<file path="config.mk">
export PLATFORM = asap7
export DESIGN_NAME = stack_controller
export DESIGN_NICKNAME = d
export VERILOG_FILES = /design/src/rtl/stack_controller.sv
export SDC_FILE = /design/constraint.sdc
export NUM_CORES = 1
export LEC_CHECK = 0
export BUFFER_PORTS_ARGS = -buffer_cell BUFx2_ASAP7_75t_R
export CORE_AREA = 0.5 0.5 9.2 10.3
export CORNER = BC
export CTS_CLUSTER_SIZE = 25
export DETAILED_ROUTE_END_ITERATION = 8
export DIE_AREA = 0 0 9.7 10.8
export GPL_ROUTABILITY_DRIVEN = 0
export HOLD_SLACK_MARGIN = 3.0
export PLACE_DENSITY_LB_ADDON = 0.25
export REMOVE_ABC_BUFFERS = 1
export SYNTH_ARGS = -nofsm -noshare
export SYNTH_HDL_FRONTEND = slang
export SYNTH_SLANG_ARGS = --single-unit
</file>
<file path="constraint.sdc">
# times in ps, capacitances in fF
create_clock -name clk -period 310 [get_ports clk]
set_input_delay 31 -clock clk [delete_from_list [all_inputs] [get_ports clk]]
set_output_delay 31 -clock clk [all_outputs]
set_load 0.5 [all_outputs]
</file>
<file path="src/rtl/stack_controller.sv">
// Stack sequencer for the 256x8 data memory: PUSH/POP/CALL/RET, downward-growing stack, SP = next free slot.
// Latency: push/call 2 cycles, pop/ret 3 cycles, rejected op 2 cycles; op_ready low while busy, op_valid ignored then.
module stack_controller #(
    parameter logic [7:0] SP_RESET = 8'hFF,
    parameter logic [7:0] SP_LIMIT = 8'h80
) (
    input  logic       clk,
    input  logic       rst_n,
    input  logic       op_valid,
    input  logic [1:0] op_code,
    input  logic [7:0] rn_in,
    input  logic [7:0] npc_in,
    output logic       op_ready,
    output logic [7:0] mem_addr,
    output logic [7:0] mem_wdata,
    output logic       mem_wr,
    input  logic [7:0] mem_rdata,
    output logic       pop_valid,
    output logic [7:0] pop_data,
    output logic       pc_load,
    output logic [7:0] pc_value,
    output logic       op_done,
    output logic [7:0] sp,
    output logic [8:0] depth,
    output logic       overflow,
    output logic       underflow,
    input  logic       err_clr
);

    localparam logic [8:0] CAPACITY = {1'b0, SP_RESET} - {1'b0, SP_LIMIT} + 9'd1;

    typedef enum logic [2:0] {
        IDLE,
        WRITE,
        READ,
        RESP,
        REJECT
    } state_t;

    state_t     state_q;
    logic [1:0] op_q;
    logic [7:0] sp_q;
    logic [8:0] depth_q;
    logic [7:0] wdata_q;
    logic [7:0] pop_data_q;
    logic [7:0] pc_value_q;
    logic       overflow_q;
    logic       underflow_q;

    logic       full_d;
    logic       empty_d;
    logic [7:0] sp_inc_d;

    assign full_d   = (depth_q == CAPACITY);
    assign empty_d  = (depth_q == 9'd0);
    assign sp_inc_d = sp_q + 8'd1;

    // op_code[0] selects read-type (POP/RET); op_code[1] selects the PC flavour (CALL/RET).
    always_ff @(posedge clk) begin
        if (!rst_n) begin
            state_q     <= IDLE;
            op_q        <= 2'b00;
            sp_q        <= SP_RESET;
            depth_q     <= 9'd0;
            wdata_q     <= 8'h00;
            pop_data_q  <= 8'h00;
            pc_value_q  <= 8'h00;
            overflow_q  <= 1'b0;
            underflow_q <= 1'b0;
        end else begin
            if (err_clr) begin
                overflow_q  <= 1'b0;
                underflow_q <= 1'b0;
            end
            case (state_q)
                IDLE: begin
                    if (op_valid) begin
                        op_q <= op_code;
                        if (!op_code[0]) begin
                            wdata_q <= op_code[1] ? npc_in : rn_in;
                            if (full_d) begin
                                overflow_q <= 1'b1;
                                state_q    <= REJECT;
                            end else begin
                                state_q    <= WRITE;
                            end
                        end else begin
                            if (empty_d) begin
                                underflow_q <= 1'b1;
                                state_q     <= REJECT;
                            end else begin
                                state_q     <= READ;
                            end
                        end
                    end
                end
                WRITE: begin
                    sp_q    <= sp_q - 8'd1;
                    depth_q <= depth_q + 9'd1;
                    state_q <= IDLE;
                end
                READ: begin
                    if (op_q[1]) begin
                        pc_value_q <= mem_rdata;
                    end else begin
                        pop_data_q <= mem_rdata;
                    end
                    sp_q    <= sp_inc_d;
                    depth_q <= depth_q - 9'd1;
                    state_q <= RESP;
                end
                RESP:    state_q <= IDLE;
                REJECT:  state_q <= IDLE;
                default: state_q <= IDLE;
            endcase
        end
    end

    // Strobes are masked by rst_n so an op caught by reset never completes.
    assign op_ready  = (state_q == IDLE);
    assign mem_addr  = (state_q == READ) ? sp_inc_d : sp_q;
    assign mem_wdata = wdata_q;
    assign mem_wr    = (state_q == WRITE) && rst_n;
    assign op_done   = ((state_q == WRITE) || (state_q == RESP) || (state_q == REJECT)) && rst_n;
    assign pop_valid = (state_q == RESP) && !op_q[1] && rst_n;
    assign pc_load   = (state_q == RESP) && op_q[1] && rst_n;
    assign pop_data  = pop_data_q;
    assign pc_value  = pc_value_q;
    assign sp        = sp_q;
    assign depth     = depth_q;
    assign overflow  = overflow_q;
    assign underflow = underflow_q;

endmodule

</file>
==> key figures, run 1 <==
Logic synthesis
  – Post-synthesis instance area: 40.52 µm²
  – Synth top area share: around 34%
  – Yosys top cell by area: DFFHQNx1
  – Seq/Total Area, Yosys: roughly a third
  – Synth Instances: 330
  – Unique masters post-synth: 40
  – Async S/R FF share, synth: 0%
  – Synth area leaders: DFFHQNx1 34%, XNOR2x2 7.9%, OA211x2 7.8%
  – Flops & latches, synth: 47
  – Average cell area after synthesis: 0.1228 µm²
  – Most common cell in the netlist: INVx1
  – Post-synth top cells: 52 x INVx1, 47 x DFFHQNx1, 34 x NAND2x1
  – Top FF cell, synth: DFFHQNx1
  – YS warnings: 1

STA
  – Worst Skew: approximately 4.7 ps
  – RSZ-0062 raised after global routing: false
  – Fin. max-slew vios: 0
  – Fin Setup TNS: 0 ps
  – Worst-Margin Slew: approximately 83 ps
  – Tcrit/Tclk final: between 90% and 100%
  – Final worst path period need: about 300 ps
  – Final Hold Fails: 0
  – Hold slack: 6.649 ps
  – Worst relative slew slack: roughly three quarters
  – Final count of negative-setup-slack endpoints: 0
  – Max Clk Rate: 3.379 GHz

Clocking
  – Inserted Clock Buffers: 5
  – Reg clk slew, reported paths: around 35 ps
  – CTS tree: built
  – Clk Latency, worst-skew pair: 43 ps
  – CTS HTree Levels: 2
  – TritonCTS sink count: between 40 and 50
  – Longest Clk Path Bufs: 2
  – Post-CTS Resized: 0
  – Clock root cell: BUFx2

Routing
  – Vias post-DR: around 3,000
  – Routed wire length: 719 µm
  – DR pass1 iterations: 2
  – Detailed-route DRC error count: 0
  – DRT antenna net count: 0
  – Drt wl/cell: 1.504 µm
  – DR iter-0 viols: 43
  – Vias per cell: approximately 6.3

Setup path
  – Data arrival time of the worst path: ~330 ps
  – Required @ worst endpoint: between 300 and 400 ps
  – Worst Setup EP: depth[8]
  – CP Max Fanout: 12
  – Crit path from: state_q[2]
  – Setup crit end kind: flip-flop
  – Reg2Reg Depth: 10
  – FF-to-FF Start: state_q[2]
  – WS Path Type: reg2reg
  – CP startpoint kind: flip-flop
  – RR Endpoint: depth[8]
  – R2R setup slack: around 14 ps

Power
  – Pint: about 0.00073 W
  – Pwr Total: between 0.001 and 0.0015 W
  – Sw Ratio: between 30% and 40%
  – Switching pwr: between 0.0004 and 0.0005 W
  – Leak: around 33 nW
  – Seq pwr share: 33.8%
  – VDD IR-drop max: between 4 and 5 mV
  – Clock Power Share: 14.0%
  – Combinational fraction of design power: between 50 and 60%
  – PwrDens: 23,440 mW/mm²

Die
  – IO Pins: 86
  – Die Area: around 100 µm²
  – Core ar.: 83.98 µm²
  – Die height: 10.80 µm
  – Initial Utilization: 48.25%
  – FP Rows: 36
  – Die span in x: a little under 10 µm

Status
  – Run status: finished, final reports clean

Final layout
  – # nets final: roughly 440
  – Fin cells: between 400 and 500
  – Ant diodes: 0
  – Final Util: 57.50%
  – Share of cells above drive strength 1: approximately half
  – Layout area overhead: 19.18%

Placed design
  – DP Cell Count: around 470
  – Port bufs: 85
  – Post-DP HPWL: between 500 and 600 µm

Global routing
  – Pin count of the biggest net entering global routing: 34
  – Vias in the first global route: between 2,000 and 3,000
  – First-pass GRT wire length: around 1.2 mm
  – GRT Total Usage: about 8.6%
  – Global route overflow: 0

Run
  – MaxCap Viol Count: 0

Hold path
  – Hold Crit Class: in2reg
[layout by cell type, fill, tap and decap left out, types with 3 or more instances in the layout]
cell type	netlist	final
OR3x1	6	6
BUFx2	17	91
NOR2x1	3	3
OA21x2	14	14
OAI21x1	3	3
OR2x2	5	5
INVx1	52	52
DFFHQNx1	47	47
AO21x1	26	26
OR3x4	3	3
XNOR2x1	3	3
AND2x2	22	22
XNOR2x2	20	20
BUFx3	1	3
OA211x2	27	27
AND4x1	5	5
NAND2x1	34	34
OA22x2	3	3
AND3x1	12	12
[stage by stage]
step	setup WS, ps	instance area [µm²]
after global routing	6.295	48.29
final	14.02	48.29
after global placement	24.00	47.20
after CTS	18.84	48.29
after floorplan	22.63	38.64
after detailed placement	21.83	47.20
[sequential cells by signal, indices dropped and copies added, names as in the netlist]
signal / flops
overflow: 1
mem_wdata: 8
state_q: 3
pop_data: 8
op_q: 1
sp: 8
depth: 9
pc_value: 8
underflow: 1
[metal layers]
layer | part of all wire (%) | vias to the layer above | GRT usage [%] | routed length (µm)
M7 | 0 | - | 0 | 0
M6 | 0 | 0 | 0 | 0
M5 | 5.0 | 0 | 2.855 | 36
M4 | 6.1 | 58 | 2.508 | 44
M3 | 50 | 160 | 17.97 | 363
M2 | 38 | 1553 | 18.54 | 275
M1 | - | 1226 | - | -
[power by group through the flow]
stage / Combinational, W / Sequential [W] / Clock (W)
final: 0.000591 / 0.000383 / 0.000158
after global routing: 0.000617 / 0.000388 / 0.000165
after CTS: 0.000593 / 0.000383 / 0.000160
after detailed placement: 0.000591 / 0.000393 / 0
after global placement: 0.000588 / 0.000393 / 0
after floorplan: 0.000454 / 0.000391 / 0
[logic make-up (layout without fill, tap and decap cells)]
logic type,after synthesis,count (layout),synth area share [%]
adder cells (fa/ha/maj),1,1,0.5038
buffers and inverters,75,151,10.65
AND/OR/NAND/NOR,102,102,23.71
XOR/XNOR,23,23,9.212
AO/OA/AOI/OAI,82,82,22.09
flip-flops,47,47,33.83
[worst min-delay path by stage]
stage                 start          end  slack (ps)  depth (start not counted)
4_1_cts        mem_rdata[7]  pc_value[7]           6                          2
6_report       mem_rdata[2]  pc_value[2]           7                          2
3_5_place_dp       overflow     overflow          48                          2
5_1_grt        mem_rdata[3]  pop_data[3]           5                          2
2_1_floorplan         rst_n        sp[0]          27                          1
3_3_place_gp       overflow     overflow          48                          2
[worst max-delay path: stages (launching register included)]
cell and delay, ps:
DFFHQNx1 63, NAND2x2 10, OR2x2 30, INVx5 17, FAx1 38, AND2x2 27, OA31x2 17, OR5x1 32
AO21x1 18, NAND2x1 10, OA211x2 19
[repair_timing]
item | 4_1_cts | 5_1_grt
hold endpoints to repair | 1 | 0
hold buffers | 1 | 0
setup buffers | 0 | 0
[area by class of cell]
type	count	area, µm²
flip-flops and latches	47	13.71
fillers	484	35.69
well taps	72	2.100
inverters	54	2.435
multi-input cells	208	22.50
clock inverters	1	0.1021
clock buffers	7	0.9185
repair buffers	89	6.532
No activity file was read; power rests on OpenSTA's default activity.
==> inputs of run 2 (changes only) <==
- CORE_AREA: 0.5 0.5 9.2 10.3 -> 1 1 9.7 10.8
- DIE_AREA: 0 0 9.7 10.8 -> 0 0 10.7 11.8
- clock period: 310 -> 281 ps (I/O delays scaled with it)
==> key figures, run 2 (same netlist as run 1, synthesis figures left out) <==
STA
  – Worst relative slew slack: 65.69% (-8.3 points)
  – Final worst path period need: 263.9 ps (-32.04 ps)
  – Max Clk Rate: 3.789 GHz (+12%)
  – Worst Skew: 4.204 ps (-0.4604 ps)
  – Fin. max-slew vios: 0 (unchanged)
  – Worst-Margin Slew: 109.8 ps (+26.51 ps)
  – Fin Setup TNS: 0 ps (unchanged)
  – Hold slack: 9.556 ps (+2.906 ps)
  – Tcrit/Tclk final: 93.93% (-1.5 points)
  – Final count of negative-setup-slack endpoints: 0 (unchanged)
  – Final Hold Fails: 0 (unchanged)
  – RSZ-0062 raised after global routing: false

Setup path
  – Reg2Reg Depth: 10 (unchanged)
  – R2R setup slack: 17 ps (+3 ps)
  – Required @ worst endpoint: 317 ps (-27 ps)
  – RR Endpoint: depth[8]
  – Setup crit end kind: flip-flop
  – Crit path from: state_q[0]
  – WS Path Type: reg2reg
  – CP Max Fanout: 12 (unchanged)
  – Data arrival time of the worst path: 300 ps (-30 ps)
  – Worst Setup EP: depth[8]
  – CP startpoint kind: flip-flop
  – FF-to-FF Start: state_q[0]

Routing
  – M2 wire length: 287 µm (+4.4%)
  – M3 WL post-DR: 389 µm (+7.2%)
  – Vias post-DR: 3,021 (+0.80%)
  – Routed wire length: 775 µm (+7.8%)
  – DRT antenna net count: 0 (unchanged)
  – DR pass1 iterations: 4 (+2)
  – DR iter-0 viols: 49 (+14%)
  – Vias per cell: 6.191 (-1.3%)
  – Drt wl/cell: 1.588 µm (+5.6%)
  – Detailed-route DRC error count: 0 (unchanged)
  – M4 wire len: 53 µm (+20%)

Power
  – Leak: 34.01 nW (+1.8%)
  – VDD IR-drop max: 6.002 mV (+30%)
  – Combinational fraction of design power: 52.7% (+0.5 points)
  – Seq pwr share: 33.4% (-0.4 points)
  – Pint: 0.0008016 W (+10%)
  – PwrDens: 25,450 mW/mm² (+8.6%)
  – Switching pwr: 0.0004513 W (+12%)
  – Clock Power Share: 13.8% (-0.2 points)
  – Sw Ratio: 36.02% (+0.29 points)

Clocking
  – Reg clk slew, reported paths: 34 ps (about the same)
  – Inserted Clock Buffers: 5 (unchanged)
  – Hold buffers post-CTS: 9 (+8)
  – CTS HTree Levels: 2 (unchanged)
  – Clock root cell: BUFx2
  – CTS tree: built
  – TritonCTS sink count: 47 (unchanged)
  – Post-CTS setup buffers: 0 (unchanged)
  – Clk Latency, worst-skew pair: 44 ps (about the same)
  – Longest Clk Path Bufs: 2 (unchanged)
  – Post-CTS Resized: 0 (unchanged)

Final layout
  – Number of flip-flops in the largest register: 9 (unchanged)
  – Design Area, Final: 49.22 µm² (+1.9%)
  – Ant diodes: 0 (unchanged)
  – Layout area overhead: 21.48%
  – Fillers: 484 (unchanged)
  – Commonest non-fill, non-tap cell in the layout: BUFx2
  – Highest-count cells in the layout ignoring fill and taps: 99 x BUFx2, 52 x INVx1, 47 x DFFHQNx1
  – FF+latch area: 13.71 µm² (unchanged)
  – # nets final: 446 (+2.3%)
  – Area taken by multi-input logic gates: 22.50 µm² (unchanged)
  – Share of cells above drive strength 1: 50.72% (+1.2 points)
  – Fin cells: 488 (+2.1%)

Placed design
  – DP Cell Count: 471 (+0.43%)
  – DP Area: 47.37 µm² (+0.37%)
  – Post-DP HPWL: 583.1 µm (+8.1%)
  – Port bufs: 85 (unchanged)

Global routing
  – M4 GRT Util: 2.475% (-0.033 points)
  – First-pass GRT wire length: 1.285 mm (+8.1%)
  – GR peak layer: M2
  – Global route overflow: 0 (unchanged)
  – Grt M2 use: 16.16% (-2.4 points)
  – Pin count of the biggest net entering global routing: 40 (+18%)
  – GRT Total Usage: 7.752% (-0.86 points)
  – Grt M3 use: 15.93% (-2.0 points)
  – Vias in the first global route: 2,956 (+7.8%)

Status
  – Run status: finished, final reports clean

Die
  – Core ar.: 83.98 µm² (unchanged)
  – FP Rows: 36 (unchanged)
  – Die span in x: 10.70 µm (+10%)
  – IO Pins: 86 (unchanged)
  – Initial Utilization: 48.25% (unchanged)
  – Die height: 11.80 µm (+9.3%)
  – Die Area: 126.3 µm² (+21%)

Run
  – MaxCap Viol Count: 0 (unchanged)

Hold path
  – Hold Crit Class: in2reg
==> run 2: power groups by stage <==
stage	combinational [W]	clock, W	sequential, W
6_report	0.000661	0.000173	0.000419
3_5_place_dp	0.000661	0	0.000430
4_1_cts	0.000666	0.000176	0.000419
5_1_grt	0.000693	0.000182	0.000424
2_1_floorplan	0.000501	0	0.000432
3_3_place_gp	0.000658	0	0.000430
==> run 2: worst max-delay path: stages (launching register included) <==
cell	delay [ps]
DFFHQNx1	56
NAND2x2	9
OR2x2	29
INVx5	17
FAx1	21
BUFx3	22
OA22x2	20
OR5x1	32
AO21x1	18
NAND2x1	9
OA211x2	19
==> run 2: area by class of cell <==
type                    count  share of cell area [%]
clock buffers               6                   1.629
clock inverters             2                  0.7998
inverters                  54                   4.947
multi-input cells         208                   45.70
flip-flops and latches     47                   27.84
well taps                  72                   4.265
repair buffers             99                   14.81
==> run 2: routing by layer <==
| layer | share of wire [%] | vias up |
|---|---|---|
| M7 | 0 | - |
| M6 | 0 | 0 |
| M5 | 5.8 | 0 |
| M4 | 6.8 | 58 |
| M3 | 50 | 141 |
| M2 | 37 | 1577 |
| M1 | - | 1245 |
==> run 2: stage by stage <==
stage	power, W	util, %	setup WS, ps
2_1_floorplan	0.0009324	-	-6.374
3_3_place_gp	0.001088	56.41	24.08
3_5_place_dp	0.001091	56.41	20.61
4_1_cts	0.001261	58.61	20.40
5_1_grt	0.001299	58.61	10.41
6_report	0.001253	58.61	17.06
==> run 2: worst min-delay path by stage <==
stage          cells past startpoint  slack (ps)    endpoint  startpoint
4_1_cts                            3           9  state_q[2]  op_code[0]
3_3_place_gp                       2          48    overflow    overflow
3_5_place_dp                       2          47    overflow    overflow
6_report                           3          10  state_q[2]  op_code[0]
2_1_floorplan                      1          24       sp[0]       rst_n
5_1_grt                            3           8  state_q[2]  op_code[0]
==> inputs of run 3 (changes only) <==
- ABC_AREA: default -> 1
- CORE_AREA: 1 1 9.7 10.8 -> 1 1 9.9 11
- DIE_AREA: 0 0 10.7 11.8 -> 0 0 10.9 12
==> key figures, run 3 <==
Clocking
  – CTS HTree Levels: 2 (unchanged)
  – Inserted Clock Buffers: 5 (unchanged)
  – Reg clk slew, reported paths: 36 ps (+2 ps)
  – Clk Latency, worst-skew pair: 44 ps (about the same)
  – Clock root cell: BUFx2
  – TritonCTS sink count: 47 (unchanged)
  – CTS tree: built
  – Longest Clk Path Bufs: 2 (unchanged)

Final layout
  – Layout area overhead: 20.99%
  – Highest-count cells in the layout ignoring fill and taps: 99 x BUFx2, 72 x INVx1, 53 x NAND2x1
  – Fillers: 494 (+2.1%)
  – Share of cells above drive strength 1: 41.52% (-9.2 points)
  – Fin cells: 532 (+9.0%)
  – Number of flip-flops in the largest register: 9 (unchanged)
  – Commonest non-fill, non-tap cell in the layout: BUFx2
  – # nets final: 490 (+9.9%)
  – Ant diodes: 0 (unchanged)

Routing
  – DRT antenna net count: 0 (unchanged)
  – Drt wl/cell: 1.528 µm (-3.8%)
  – DR pass1 iterations: 2 (-2)
  – Vias per cell: 6.081 (-1.8%)
  – Routed wire length: 813 µm (+4.9%)
  – Detailed-route DRC error count: 0 (unchanged)
  – Vias post-DR: 3,235 (+7.1%)
  – DR iter-0 viols: 23 (-53%)

Run
  – MaxCap Viol Count: 0 (unchanged)

Placed design
  – Post-DP HPWL: 623.4 µm (+6.9%)
  – Pre-CTS WS: 49.67 ps (+29.06 ps)
  – DP Cell Count: 515 (+9.3%)
  – Port bufs: 85 (unchanged)

STA
  – Worst relative slew slack: 74.91% (+9.2 points)
  – Fin Setup TNS: 0 ps (unchanged)
  – Final Hold Fails: 0 (unchanged)
  – Tcrit/Tclk final: 95.88% (+1.9 points)
  – Worst-Margin Slew: 80.30 ps (-29.48 ps)
  – Final count of negative-setup-slack endpoints: 0 (unchanged)
  – Fin. max-slew vios: 0 (unchanged)
  – Final worst path period need: 269.4 ps (+5.478 ps)
  – Worst Skew: 4.530 ps (+0.3257 ps)
  – RSZ-0062 raised after global routing: false
  – Max Clk Rate: 3.712 GHz (-2.0%)
  – Setup ws final: 11.58 ps (-5.478 ps)
  – Hold slack: 10.00 ps (+0.4465 ps)

Setup path
  – Family with the most delay on the worst path: buffers and inverters
  – Data arrival time of the worst path: 241 ps (-59 ps)
  – R2R setup slack: 45 ps (+28 ps)
  – Reg2Reg Depth: 8 (-2)
  – Slowest cell on the critical path: DFFHQNx1
  – Peak per-stage delay on the critical path: 55 ps (about the same)
  – CP Max Fanout: 21 (+9)
  – Worst path bufs/invs: 3 (+1)
  – FF-to-FF Start: state_q[2]
  – Setup crit end kind: primary output
  – RR Endpoint: depth[4]
  – Crit-path cells: NAND2x2, NOR2x2, INVx3, BUFx3, AO21x1, BUFx2
  – WS Path Type: reg2out
  – Required @ worst endpoint: 253 ps (-64 ps)
  – CP startpoint kind: flip-flop

Power
  – PwrDens: 30,950 mW/mm² (+22%)
  – Leak: 33.30 nW (-2.1%)
  – VDD IR-drop max: 8.607 mV (+43%)
  – Pwr Total: 0.001589 W (+27%)

Logic synthesis
  – Post-synth top cells: 72 x INVx1, 53 x NAND2x1, 47 x DFFHQNx1
  – Synth area leaders: DFFHQNx1 32%, NAND2x1 11%, INVx1 7.4%
  – Async S/R FF share, synth: 0% (unchanged)
  – Synth Instances: 371 (+12%)
  – Yosys top cell by area: DFFHQNx1
  – YS warnings: 1 (unchanged)
  – Average cell area after synthesis: 0.1144 µm² (-6.8%)
  – Post-synthesis instance area: 42.44 µm² (+4.7%)
  – Most common cell in the netlist: INVx1
  – Seq/Total Area, Yosys: 32.29% (-1.5 points)
  – Flops & latches, synth: 47 (unchanged)
  – Synth top area share: 32.29% (-1.5 points)
  – Unique masters post-synth: 27 (-33%)
  – Top FF cell, synth: DFFHQNx1

Die
  – FP Rows: 36 (unchanged)
  – IO Pins: 86 (unchanged)
  – Core ar.: 86.08 µm² (+2.5%)
  – Die Area: 130.8 µm² (+3.6%)
  – Die height: 12 µm (+1.7%)
  – Initial Utilization: 49.31% (+1.1 points)
  – Die span in x: 10.90 µm (+1.9%)

Global routing
  – First-pass GRT wire length: 1.323 mm (+3.0%)
  – GRT Total Usage: 7.615% (-0.14 points)
  – Global route overflow: 0 (unchanged)
  – Vias in the first global route: 3,090 (+4.5%)
  – Pin count of the biggest net entering global routing: 32 (-20%)

Hold path
  – Hold Crit Class: in2reg
  – Hold Path Origin: rst_n
  – Hold EP: depth[2]
  – WHS Path Cells: 2 (-1)

Status
  – Run status: finished, final reports clean
[run 3: through the flow]
stage               util, %  cell area, µm²
floorplan                 -           40.93
global placement      57.69           49.66
detailed placement    57.69           49.66
CTS                   59.64           51.34
global route          59.65           51.35
finish                59.65           51.35
[run 3: how the worst max path moves through the flow]
stage,end,startpoint,cells after the start
floorplan,depth[2],state_q[2],7
global placement,depth[7],state_q[2],9
detailed placement,depth[3],state_q[2],8
CTS,mem_addr[2],state_q[2],6
global route,mem_addr[2],state_q[2],6
finish,mem_addr[2],state_q[2],6
[run 3: cell type report]
cell class / count / area [µm²] / area share [%]
well taps: 72 / 2.100 / 4.089
repair buffers: 99 / 7.290 / 14.20
inverters: 75 / 3.339 / 6.502
clock inverters: 2 / 0.4228 / 0.8234
multi-input cells: 231 / 23.90 / 46.54
flip-flops and latches: 47 / 13.71 / 26.69
clock buffers: 6 / 0.5978 / 1.164
[run 3: logic make-up after synthesis]
family                   after synthesis  share of synthesized area (%)
XOR/XNOR                              12                          4.569
flip-flops                            47                          32.29
buffers and inverters                 93                          11.41
AO/OA/AOI/OAI                        107                          26.42
AND/OR/NAND/NOR                      111                          24.84
adder cells (fa/ha/maj)                1                         0.4809
[run 3: repair_timing]
| item | 4_1_cts | 5_1_grt |
|---|---|---|
| endpoints found under the hold margin | 17 | 0 |
| setup endpoints to repair | 0 | 6 |
| setup buffers | 0 | 0 |
| gates resized for setup | 0 | 1 |
| hold buffers | 9 | 0 |
[run 3: where the power goes]
group	total (W)	switching, W	internal [W]
logic	0.000943	0.000480	0.000463
registers	0.000496	0.0000976	0.000398
clock network	0.000150	0.0000942	0.0000561
total	0.00159	0.000672	0.000917
[run 3: routing by layer]
layer / GRT usage, % / vias to the layer above / wire [µm]
M1: - / 1351 / -
M2: 15.31 / 1669 / 304
M3: 15.61 / 164 / 399
M7: 0 / - / 0
M4: 2.901 / 51 / 66
M5: 3.308 / 0 / 44
M6: 0 / 0 / 0
